## config.mk

```make
export PLATFORM = asap7
export DESIGN_NAME = axi_read_arbiter
export DESIGN_NICKNAME = d
export VERILOG_FILES = /design/src/rtl/axi_rd_arb_pkg.sv /design/src/rtl/rr_pick2.sv /design/src/rtl/axi_read_arbiter.sv
export SDC_FILE = /design/constraint.sdc
export NUM_CORES = 1
export LEC_CHECK = 0
export ABC_AREA = 1
export BUFFER_PORTS_ARGS = -buffer_cell BUFx2_ASAP7_75t_R
export CORE_ASPECT_RATIO = 1.2
export CORE_UTILIZATION = 42
export CORNER = TC
export CTS_CLUSTER_SIZE = 30
export DETAILED_ROUTE_END_ITERATION = 8
export PLACE_DENSITY = 0.8
export RECOVER_POWER = 50
export SLEW_MARGIN = 40
export SYNTH_ARGS = -nofsm -noshare
export SYNTH_HDL_FRONTEND = slang
export SYNTH_HIERARCHICAL = 1
export SYNTH_MINIMUM_KEEP_SIZE = 0
export SYNTH_SLANG_ARGS = --single-unit
```

## constraint.sdc

```tcl
# times in ps, capacitances in fF
create_clock -name clk -period 260 [get_ports clk]
set_input_delay 52 -clock clk [delete_from_list [all_inputs] [get_ports clk]]
set_output_delay 52 -clock clk [all_outputs]
set_load 2 [all_outputs]
```

## src/rtl/axi_rd_arb_pkg.sv

```systemverilog
// Shared encodings and default widths for the two-master AXI read arbiter.
// Latency: n/a (types and constants only).
// Backpressure: n/a.
package axi_rd_arb_pkg;

    localparam int DEF_ADDR_W      = 25;
    localparam int DEF_DATA_W      = 16;
    localparam int DEF_LEN_W       = 8;
    localparam int DEF_TIMEOUT_CYC = 1024;

    typedef enum logic [1:0] {
        IDLE = 2'd0,
        ADDR = 2'd1,
        DATA = 2'd2
    } arb_state_t;

endpackage

```

## src/rtl/rr_pick2.sv

```systemverilog
// Two-way round-robin pick: a lone requester wins; on a tie the one not granted last wins.
// Latency: combinational.
// Backpressure: none; the caller decides when the pick is consumed.
module rr_pick2 (
    input  logic [1:0] req_i,
    input  logic       last_i,
    output logic       vld_o,
    output logic       winner_o
);

    assign vld_o    = |req_i;
    assign winner_o = (&req_i) ? ~last_i : req_i[1];

endmodule

```

## src/rtl/axi_read_arbiter.sv

```systemverilog
// Round-robin share of one AXI read port (AR+R) between two masters; optional watchdog via AXI_RD_ARB_TIMEOUT_EN.
// Latency: AR registered one cycle after arvalid is sampled; R is routed combinationally to the owner.
// Backpressure: slave arready/rvalid pass straight to the owner; owner rready drives s_rready; loser sees no arready.
module axi_read_arbiter
    import axi_rd_arb_pkg::*;
#(
    parameter int ADDR_W      = DEF_ADDR_W,
    parameter int DATA_W      = DEF_DATA_W,
    parameter int LEN_W       = DEF_LEN_W,
    parameter int TIMEOUT_CYC = DEF_TIMEOUT_CYC
) (
    input  logic              clk,
    input  logic              reset_n,
    input  logic              m0_arvalid,
    output logic              m0_arready,
    input  logic [ADDR_W-1:0] m0_araddr,
    input  logic [LEN_W-1:0]  m0_arlen,
    output logic              m0_rvalid,
    input  logic              m0_rready,
    output logic [DATA_W-1:0] m0_rdata,
    output logic [1:0]        m0_rresp,
    output logic              m0_rlast,
    input  logic              m1_arvalid,
    output logic              m1_arready,
    input  logic [ADDR_W-1:0] m1_araddr,
    input  logic [LEN_W-1:0]  m1_arlen,
    output logic              m1_rvalid,
    input  logic              m1_rready,
    output logic [DATA_W-1:0] m1_rdata,
    output logic [1:0]        m1_rresp,
    output logic              m1_rlast,
    output logic              s_arvalid,
    input  logic              s_arready,
    output logic [ADDR_W-1:0] s_araddr,
    output logic [LEN_W-1:0]  s_arlen,
    input  logic              s_rvalid,
    output logic              s_rready,
    input  logic [DATA_W-1:0] s_rdata,
    input  logic [1:0]        s_rresp,
    input  logic              s_rlast,
    output logic              grant,
    output logic              busy,
    output logic              timeout_err
);

    arb_state_t        state_q, state_d;
    logic              grant_q, grant_d;
    logic              arvalid_q, arvalid_d;
    logic [ADDR_W-1:0] araddr_q, araddr_d;
    logic [LEN_W-1:0]  arlen_q, arlen_d;
    logic              pick_vld, pick_win;
    logic              in_addr, in_data, r_hs, wd_fire;

    rr_pick2 u_pick (
        .req_i   ({m1_arvalid, m0_arvalid}),
        .last_i  (grant_q),
        .vld_o   (pick_vld),
        .winner_o(pick_win)
    );

    assign in_addr  = (state_q == ADDR);
    assign in_data  = (state_q == DATA);
    assign s_rready = in_data & (grant_q ? m1_rready : m0_rready);
    assign r_hs     = s_rvalid & s_rready;

    assign m0_arready = in_addr & ~grant_q & s_arready;
    assign m1_arready = in_addr &  grant_q & s_arready;
    assign m0_rvalid  = in_data & ~grant_q & s_rvalid;
    assign m1_rvalid  = in_data &  grant_q & s_rvalid;
    assign m0_rdata   = m0_rvalid ? s_rdata : '0;
    assign m0_rresp   = m0_rvalid ? s_rresp : 2'b00;
    assign m0_rlast   = m0_rvalid & s_rlast;
    assign m1_rdata   = m1_rvalid ? s_rdata : '0;
    assign m1_rresp   = m1_rvalid ? s_rresp : 2'b00;
    assign m1_rlast   = m1_rvalid & s_rlast;

    assign s_arvalid = arvalid_q;
    assign s_araddr  = araddr_q;
    assign s_arlen   = arlen_q;
    assign grant     = grant_q;
    assign busy      = (state_q != IDLE);

`ifdef AXI_RD_ARB_TIMEOUT_EN
    localparam int CNT_W = $clog2(TIMEOUT_CYC) + 1;

    logic [CNT_W-1:0] wd_cnt_q, wd_cnt_d;
    logic             terr_q;

    // Counter is held at zero outside DATA, so entering DATA always starts from zero.
    always_comb begin
        wd_cnt_d = '0;
        if (in_data && !r_hs) wd_cnt_d = wd_cnt_q + CNT_W'(1);
    end

    assign wd_fire     = (wd_cnt_d == CNT_W'(TIMEOUT_CYC));
    assign timeout_err = terr_q;

    always_ff @(posedge clk or negedge reset_n) begin
        if (!reset_n) begin
            wd_cnt_q <= '0;
            terr_q   <= 1'b0;
        end else begin
            wd_cnt_q <= wd_cnt_d;
            terr_q   <= terr_q | wd_fire;
        end
    end
`else
    assign wd_fire     = 1'b0;
    assign timeout_err = 1'b0;
`endif

    always_comb begin
        state_d   = state_q;
        grant_d   = grant_q;
        arvalid_d = arvalid_q;
        araddr_d  = araddr_q;
        arlen_d   = arlen_q;
        case (state_q)
            IDLE: begin
                if (pick_vld) begin
                    grant_d   = pick_win;
                    araddr_d  = pick_win ? m1_araddr : m0_araddr;
                    arlen_d   = pick_win ? m1_arlen  : m0_arlen;
                    arvalid_d = 1'b1;
                    state_d   = ADDR;
                end
            end
            ADDR: begin
                if (s_arready) begin
                    arvalid_d = 1'b0;
                    state_d   = DATA;
                end
            end
            DATA: begin
                // Ownership ends on the rlast handshake alone; beats are not counted.
                if ((r_hs && s_rlast) || wd_fire) state_d = IDLE;
            end
            default: begin
                arvalid_d = 1'b0;
                state_d   = IDLE;
            end
        endcase
    end

    always_ff @(posedge clk or negedge reset_n) begin
        if (!reset_n) begin
            state_q   <= IDLE;
            grant_q   <= 1'b1;
            arvalid_q <= 1'b0;
            araddr_q  <= '0;
            arlen_q   <= '0;
        end else begin
            state_q   <= state_d;
            grant_q   <= grant_d;
            arvalid_q <= arvalid_d;
            araddr_q  <= araddr_d;
            arlen_q   <= arlen_d;
        end
    end

endmodule

```

==> summary.txt, run 1 <==
STA
  – Final period utilization: 1.17
  – Final hold slack: 16.4 ps
  – Unrepaired setup endpoints after global routing: yes
  – Slew headroom: 0.780
  – Highest Clock Rate: 3280 MHz
  – Actual slew at the worst max-slew pin: 70.5 ps
  – Setup Skew: 3.20 ps
  – Fin. max-slew vios: 0
  – Final TNS setup: -1714 ps
  – Fin. Hold Viols: 0
  – Setup-failing EPs final: 43
  – Final worst setup slack: -44.8 ps
  – Tmin final: 305 ps

Critical path
  – R2r worst-path depth: 9
  – CP top delay family: simple AND/OR/NAND/NOR gates
  – Worst-path cell chain: INVx2 -> OR3x1 -> NOR2x1 -> BUFx6f -> AND2x2 -> BUFx2
  – Required time worst endpoint: 208 ps
  – WP data arrival: 253 ps
  – Critical Path Sink Type: primary output
  – CP peak stage delay: 67 ps
  – Critical path's slowest cell: DFFASRHQNx1
  – Worst R2R Setup Slack: 7 ps
  – Worst R2R End: s_arlen[5]
  – CP bufs+invs: 3
  – Crit Path Max Fanout: 20
  – Kind of critical path: flop to primary output
  – Reg2Reg Launch Point: grant
  – Crit path launch type: flop

Worst hold path
  – Hold Path Class: primary input to asynchronous set/reset pin

Pwr
  – Power Density: 20500 nW/µm²
  – P_sw: 0.451 mW
  – Seq pwr share: 0.278
  – Clock group share of total power: 0.075
  – Combinational power share: 0.648
  – Tot Pwr: 1.16 mW
  – Sw Share: 0.389
  – Peak VDD IR: 5.02 mV
  – Int Pwr: 0.707 mW
  – Lkg Pwr: 45.3 nW

CTS
  – Clock Latency Late Sink: 51 ps
  – CTS Buffer Depth: 2
  – CTS clock-pin slew for the worst setup and hold paths: 31 ps
  – Inserted Clock Buffers: 5
  – Clock sinks: 37
  – H-Tree Level Count: 2
  – Root Buffer: BUFx2
  – CTS tree: done

Synthesis
  – Area share of the largest cell type after synthesis: 0.372
  – Cell count after synthesis: 331
  – Syn avg cell area: 0.114 µm²
  – Cell taking the most area after synthesis: DFFASRHQNx1
  – Distinct cells, synth: 22
  – Yosys warns: 33
  – Synth area leaders: DFFASRHQNx1, NOR2x1, AND2x2, AO21x1, INVx1
  – Syn Std Cell Area: 37.7 µm²
  – Yosys reg bits: 37
  – Sequential share of the synthesized area: 0.372

Drt
  – DRC Markers: 0
  – Wire per inst: 1.48 µm
  – Post-DRT Antenna Nets: 0
  – 1st-iter DRT viols: 44
  – Via count: 3261
  – DR vias/cell: 5.14
  – WL final: 937 µm
  – Total iterations of the first detailed-routing run: 4

Layout
  – Fillers: 548
  – Most common cell after layout, fill and taps aside: BUFx2
  – Layout Cells excl Fill: 635
  – Synth-to-layout area growth: 50.0%
  – Final core occ: 0.642
  – Final Cell Area: 56.5 µm²
  – Antenna diodes: 0
  – Fraction of layout cells with a size suffix above 1: 0.522
  – Commonest non-fill, non-tap cells in the layout: BUFx2, INVx1, NOR2x1
  – Final nets: 653

Floorplanning
  – Die ar.: 132 µm²
  – Die Y: 12.4 µm
  – Cell row count: 38
  – Die width: 10.6 µm
  – Core Area: 88.1 µm²
  – Initial Util: 0.428
  – Number of I/O pins: 173

Placed design
  – Post-DP Area: 54.0 µm²
  – Port-buffer cells: 171
  – Placed cells: 614
  – Gpl congestion: 0.546
  – Place WS: 11.8 ps
  – Hpwl dp: 799 µm

Global routing
  – First-pass GRT wire length: 1.44 mm
  – Gr busiest metal: M3
  – GRT overflow: 0
  – M2 Usage GRT: 0.156
  – M3 global-route usage: 0.166
  – M4 Use GR: 0.0612
  – Number of global-route vias before repair: 3349
  – GRT Overall Usage: 0.0845
  – Largest net degree at the start of global routing: 21

Run status
  – Violated checks: setup timing
  – Status: finished with violations

Job
  – Maxcap violations: 0
==> cell families (layout without fill, tap and decap cells) <==
kind of cell           after synthesis  count (layout)  share of synthesized area
AO/OA/AOI/OAI                       71              71                      0.178
other                                2              38                    0.00232
AND/OR/NAND/NOR                    125             125                      0.299
flip-flops                          37              37                      0.372
buffers and inverters               96             288                      0.148
==> state kept, by name, indices dropped and copies added (netlist names) <==
signal / cells
s_arvalid: 1
s_arlen: 8
state_q: 2
s_araddr: 25
grant: 1
==> what timing repair did <==
item | CTS | global route
pin swaps | 1 | 3
hold endpoints to repair | 2 | 0
hold buffers | 1 | 0
setup buffers | 7 | 8
setup endpoints to repair | 43 | 56
resized for setup | 13 | 7
gates cloned | 0 | 3
==> power groups by stage <==
| stage | clock, mW | combinational (mW) | sequential, mW |
|---|---|---|---|
| 3_5_place_dp | 0 | 0.696 | 0.328 |
| 2_1_floorplan | 0 | 0.504 | 0.329 |
| 4_1_cts | 0.0881 | 0.738 | 0.322 |
| 3_3_place_gp | 0 | 0.689 | 0.326 |
| 6_report | 0.0866 | 0.750 | 0.321 |
| 5_1_grt | 0.0923 | 0.787 | 0.326 |
==> cell usage after synthesis (all sizes together) <==
cell type / count
AND2: 39
AND3: 2
AO21: 68
AOI21: 3
BUF: 20
DFFASRHQN: 37
INV: 76
NAND2: 9
NAND3: 3
NOR2: 70
OR2: 1
OR3: 1
TIEHI: 1
TIELO: 1
==> worst max-delay path by stage <==
stage,to,startpoint,depth (start not counted),slack (ps)
global route,m0_rresp[0],state_q[0],6,-57
finish,m1_rresp[1],state_q[0],6,-45
CTS,m0_rdata[11],state_q[0],6,-46
floorplan,s_araddr[0],grant,7,3
global placement,m1_rresp[1],s_rvalid,7,13
detailed placement,m0_rdata[11],s_rvalid,7,12
==> layout make-up <==
class | count | area [µm²] | share of cell area
well taps | 76 | 2.22 | 0.0392
clock buffers | 6 | 0.569 | 0.0101
repair buffers | 206 | 16.4 | 0.291
flip-flops and latches | 37 | 14.0 | 0.248
multi-input cells | 196 | 18.2 | 0.321
tie cells | 38 | 1.66 | 0.0294
inverters | 76 | 3.46 | 0.0611
==> layer usage <==
layer / vias up / wire length [µm]
M6: 0 / 0
M7: - / 0
M4: 63 / 162
M5: 0 / 59
M2: 1579 / 303
M1: 1389 / -
M3: 230 / 412
Power figures use the tool's default switching activity.
==> run 2: changes to the inputs <==
Settings changed: ABC_AREA 1 to not set, CORE_UTILIZATION 42 to 41, CTS_CLUSTER_SIZE 30 to 14, PLACE_DENSITY 0.8 to 0.79.
==> run 2 against run 1 <==
Effect of this change:
- the run still ends with setup timing unresolved
- non-clock buffer count is 12 lower
- sequential power is 15% higher
- final area grew 4.0%
- synthesized cell count shrank 13%
- largest cell class unchanged
- clock-buffer cell count unchanged
==> summary.txt, run 2 <==
Layout
  – Most common cell after layout, fill and taps aside: BUFx2
  – Largest register FFs: 25 (unchanged)
  – Commonest non-fill, non-tap cells in the layout: BUFx2, INVx1, BUFx6f
  – Layout Cells excl Fill: 582 (-8.3%)
  – Final nets: 600 (-8.1%)
  – Final Cell Area: 58.8 µm² (+4.0%)
  – Fillers: 434 (-21%)
  – Fraction of layout cells with a size suffix above 1: 0.573 (+0.0505)
  – Synth-to-layout area growth: 61.2%
  – Antenna diodes: 0 (unchanged)

STA
  – Actual slew at the worst max-slew pin: 104 ps (+33.6 ps)
  – Setup-failing EPs final: 44 (+2.3%)
  – Highest Clock Rate: 3280 MHz (+0.10%)
  – Final hold slack: 4.57 ps (-11.8 ps)
  – Final TNS setup: -1710 ps (+3.75 ps)
  – Final worst setup slack: -44.5 ps (+0.313 ps)
  – Fin. max-slew vios: 0 (unchanged)
  – Tmin final: 304 ps (-0.313 ps)
  – Slew headroom: 0.675 (-0.105)
  – Final period utilization: 1.17 (-0.00120)
  – Setup Skew: 3.43 ps (+0.236 ps)
  – Unrepaired setup endpoints after global routing: yes
  – Fin. Hold Viols: 0 (unchanged)

Critical path
  – Critical path startpoint: state_q[0]
  – WP data arrival: 252 ps (about the same)
  – Required time worst endpoint: 208 ps (about the same)
  – Crit path launch type: flop
  – Crit Path Max Fanout: 5 (-75%)
  – Reg2Reg Launch Point: state_q[1]
  – Critical Path Sink Type: primary output
  – Kind of critical path: flop to primary output

Global routing
  – Gr busiest metal: M3
  – M3 global-route usage: 0.188 (+0.0213)
  – Number of global-route vias before repair: 3232 (-3.5%)
  – GRT Overall Usage: 0.0927 (+0.00821)
  – GRT overflow: 0 (unchanged)
  – First-pass GRT wire length: 1.56 mm (+8.4%)
  – M4 Use GR: 0.0431 (-0.0181)
  – M2 Usage GRT: 0.182 (+0.0256)
  – Largest net degree at the start of global routing: 37 (+76%)

Synthesis
  – Largest family of logic cells by synthesized area: compound AO/OA/AOI/OAI gates
  – Area share of the largest cell type after synthesis: 0.385 (+0.0124)
  – Cell count after synthesis: 289 (-13%)
  – XOR/XNOR Fraction of Synth Area: 0 (unchanged)
  – Yosys warns: 33 (unchanged)
  – Syn avg cell area: 0.126 µm² (+11%)
  – Yosys reg bits: 37 (unchanged)
  – Most frequent cell after synthesis: INVx1
  – Async set-reset flop share out of synthesis: 1.00 (unchanged)
  – Cell taking the most area after synthesis: DFFASRHQNx1
  – Synth area leaders: DFFASRHQNx1, AOI21x1, OA211x2, INVx1, AND2x2
  – Top post-synthesis cells by count: INVx1, DFFASRHQNx1
  – Post-synthesis compound-gate area fraction: 0.231 (+0.0523)
  – Post-synthesis simple-gate area fraction: 0.226 (-0.0728)
  – Syn Std Cell Area: 36.5 µm² (-3.2%)
  – Distinct cells, synth: 24 (+9.1%)
  – Adder-cell share of the synthesized area: 0 (unchanged)
  – Sequential share of the synthesized area: 0.385 (+0.0124)
  – Ys flop type: DFFASRHQNx1

Pwr
  – Power Density: 18600 nW/µm² (-9.3%)
  – Sw Share: 0.399 (+0.00968)
  – P_sw: 0.436 mW (-3.3%)
  – Tot Pwr: 1.09 mW (-5.7%)
  – Combinational power share: 0.576 (-0.072)
  – Clock group share of total power: 0.086 (+0.011)
  – Peak VDD IR: 5.02 mV (about the same)
  – Lkg Pwr: 60.9 nW (+34%)
  – Seq pwr share: 0.337 (+0.059)
  – Int Pwr: 0.656 mW (-7.1%)

Floorplanning
  – Core Area: 85.2 µm² (-3.2%)
  – Number of I/O pins: 173 (unchanged)
  – Cell row count: 37 (-2.6%)
  – Die Y: 12.3 µm (-0.35%)
  – Die width: 10.6 µm (-0.34%)
  – Initial Util: 0.428 (about the same)
  – Die ar.: 131 µm² (-0.68%)

Run status
  – Violated checks: setup timing
  – Status: finished with violations

CTS
  – Inserted Clock Buffers: 5 (unchanged)
  – Clock sinks: 37 (unchanged)
  – Root Buffer: BUFx2
  – CTS clock-pin slew for the worst setup and hold paths: 37 ps (+6 ps)
  – CTS tree: done
  – Clock Latency Late Sink: 52 ps (about the same)
  – H-Tree Level Count: 2 (unchanged)
  – CTS Buffer Depth: 2 (unchanged)

Placed design
  – Gpl congestion: 0.524 (-4.0%)
  – Placed cells: 560 (-8.8%)
  – Post-DP Area: 51.2 µm² (-5.2%)
  – Hpwl dp: 759 µm (-5.0%)
  – Port-buffer cells: 171 (unchanged)

Drt
  – DRC Markers: 0 (unchanged)
  – 1st-iter DRT viols: 42 (-4.5%)
  – WL final: 1.04 mm (+11%)
  – Post-DRT Antenna Nets: 0 (unchanged)
  – Total iterations of the first detailed-routing run: 3 (-1)
  – Via count: 3242 (-0.58%)
  – Wire per inst: 1.78 µm (+21%)
  – DR vias/cell: 5.57 (+8.5%)

Job
  – Maxcap violations: 0 (unchanged)

Worst hold path
  – Hold Path Class: primary input to asynchronous set/reset pin
## run 2: changes by cell type after synthesis, sizes merged, moves of 2 or more
cell,previous run,this run
AND2,39,43
AND3,2,4
AO21,68,4
AOI21,3,34
INV,76,72
NAND2,9,35
NAND3,3,1
NOR2,70,1
OA211,0,34
## run 2: kinds of logic after synthesis
kind of cell           count (synthesis)
AOI/OAI and AO/OA                     73
buffers and inverters                 91
DFF                                   37
other                                  2
and+or+nand+nor                       86
## run 2: what timing repair did
action,in CTS,in global routing
pin swaps,5,3
hold buffers,0,0
gates cloned,6,0
endpoints found under the setup margin,43,48
gates resized for setup,130,34
setup buffers,3,5
## run 2: critical path: stages, from the launching register on
cell,delay (ps)
DFFASRHQNx1,70
INVx2,17
NOR2x2,17
AND3x4,35
BUFx6f,22
AND2x2,21
BUFx6f,17
## run 2: final timing paths
check,depth (start not counted),to,slack [ps]
worst max-delay path,6,m1_rdata[0],-44
min in group clk,3,state_q[1],28
max in group asynchronous,2,s_arlen[5],160
worst min-delay path,1,s_araddr[7],5
worst max register to register,7,grant,3
worst min register to register,1,s_arlen[6],55
## run 2: area by class of cell
class | instances | area [µm²] | share of cell area
Timing Repair Buffer | 194 | 18.2 | 0.310
Clock buffer | 6 | 0.539 | 0.00918
Multi-Input combinational cell | 159 | 18.8 | 0.320
Tie cell | 38 | 1.66 | 0.0283
Clock inverter | 2 | 0.160 | 0.00273
Inverter | 72 | 3.19 | 0.0543
Tap cell | 74 | 2.16 | 0.0367
Sequential cell | 37 | 14.0 | 0.239
## run 2: power groups by stage
| stage | Clock, mW | Sequential [mW] | Combinational (mW) |
|---|---|---|---|
| global placement | 0 | 0.376 | 0.541 |
| floorplan | 0 | 0.374 | 0.412 |
| detailed placement | 0 | 0.378 | 0.548 |
| CTS | 0.0960 | 0.369 | 0.596 |
| finish | 0.0944 | 0.369 | 0.629 |
| global route | 0.100 | 0.374 | 0.661 |
## run 2: per-stage QoR
step | worst slack (ps) | util
detailed placement | 7.39 | 0.601
CTS | -43.1 | 0.665
floorplan | 12.6 | -
global route | -56.1 | 0.690
global placement | 11.6 | 0.601
finish | -44.5 | 0.690
## run 2: metal layers
metal  wire, µm  vias to the layer above
M3          492                      231
M6            0                        0
M2          343                     1656
M4          126                       70
M1            -                     1285
M7            0                        -
M5           73                        0
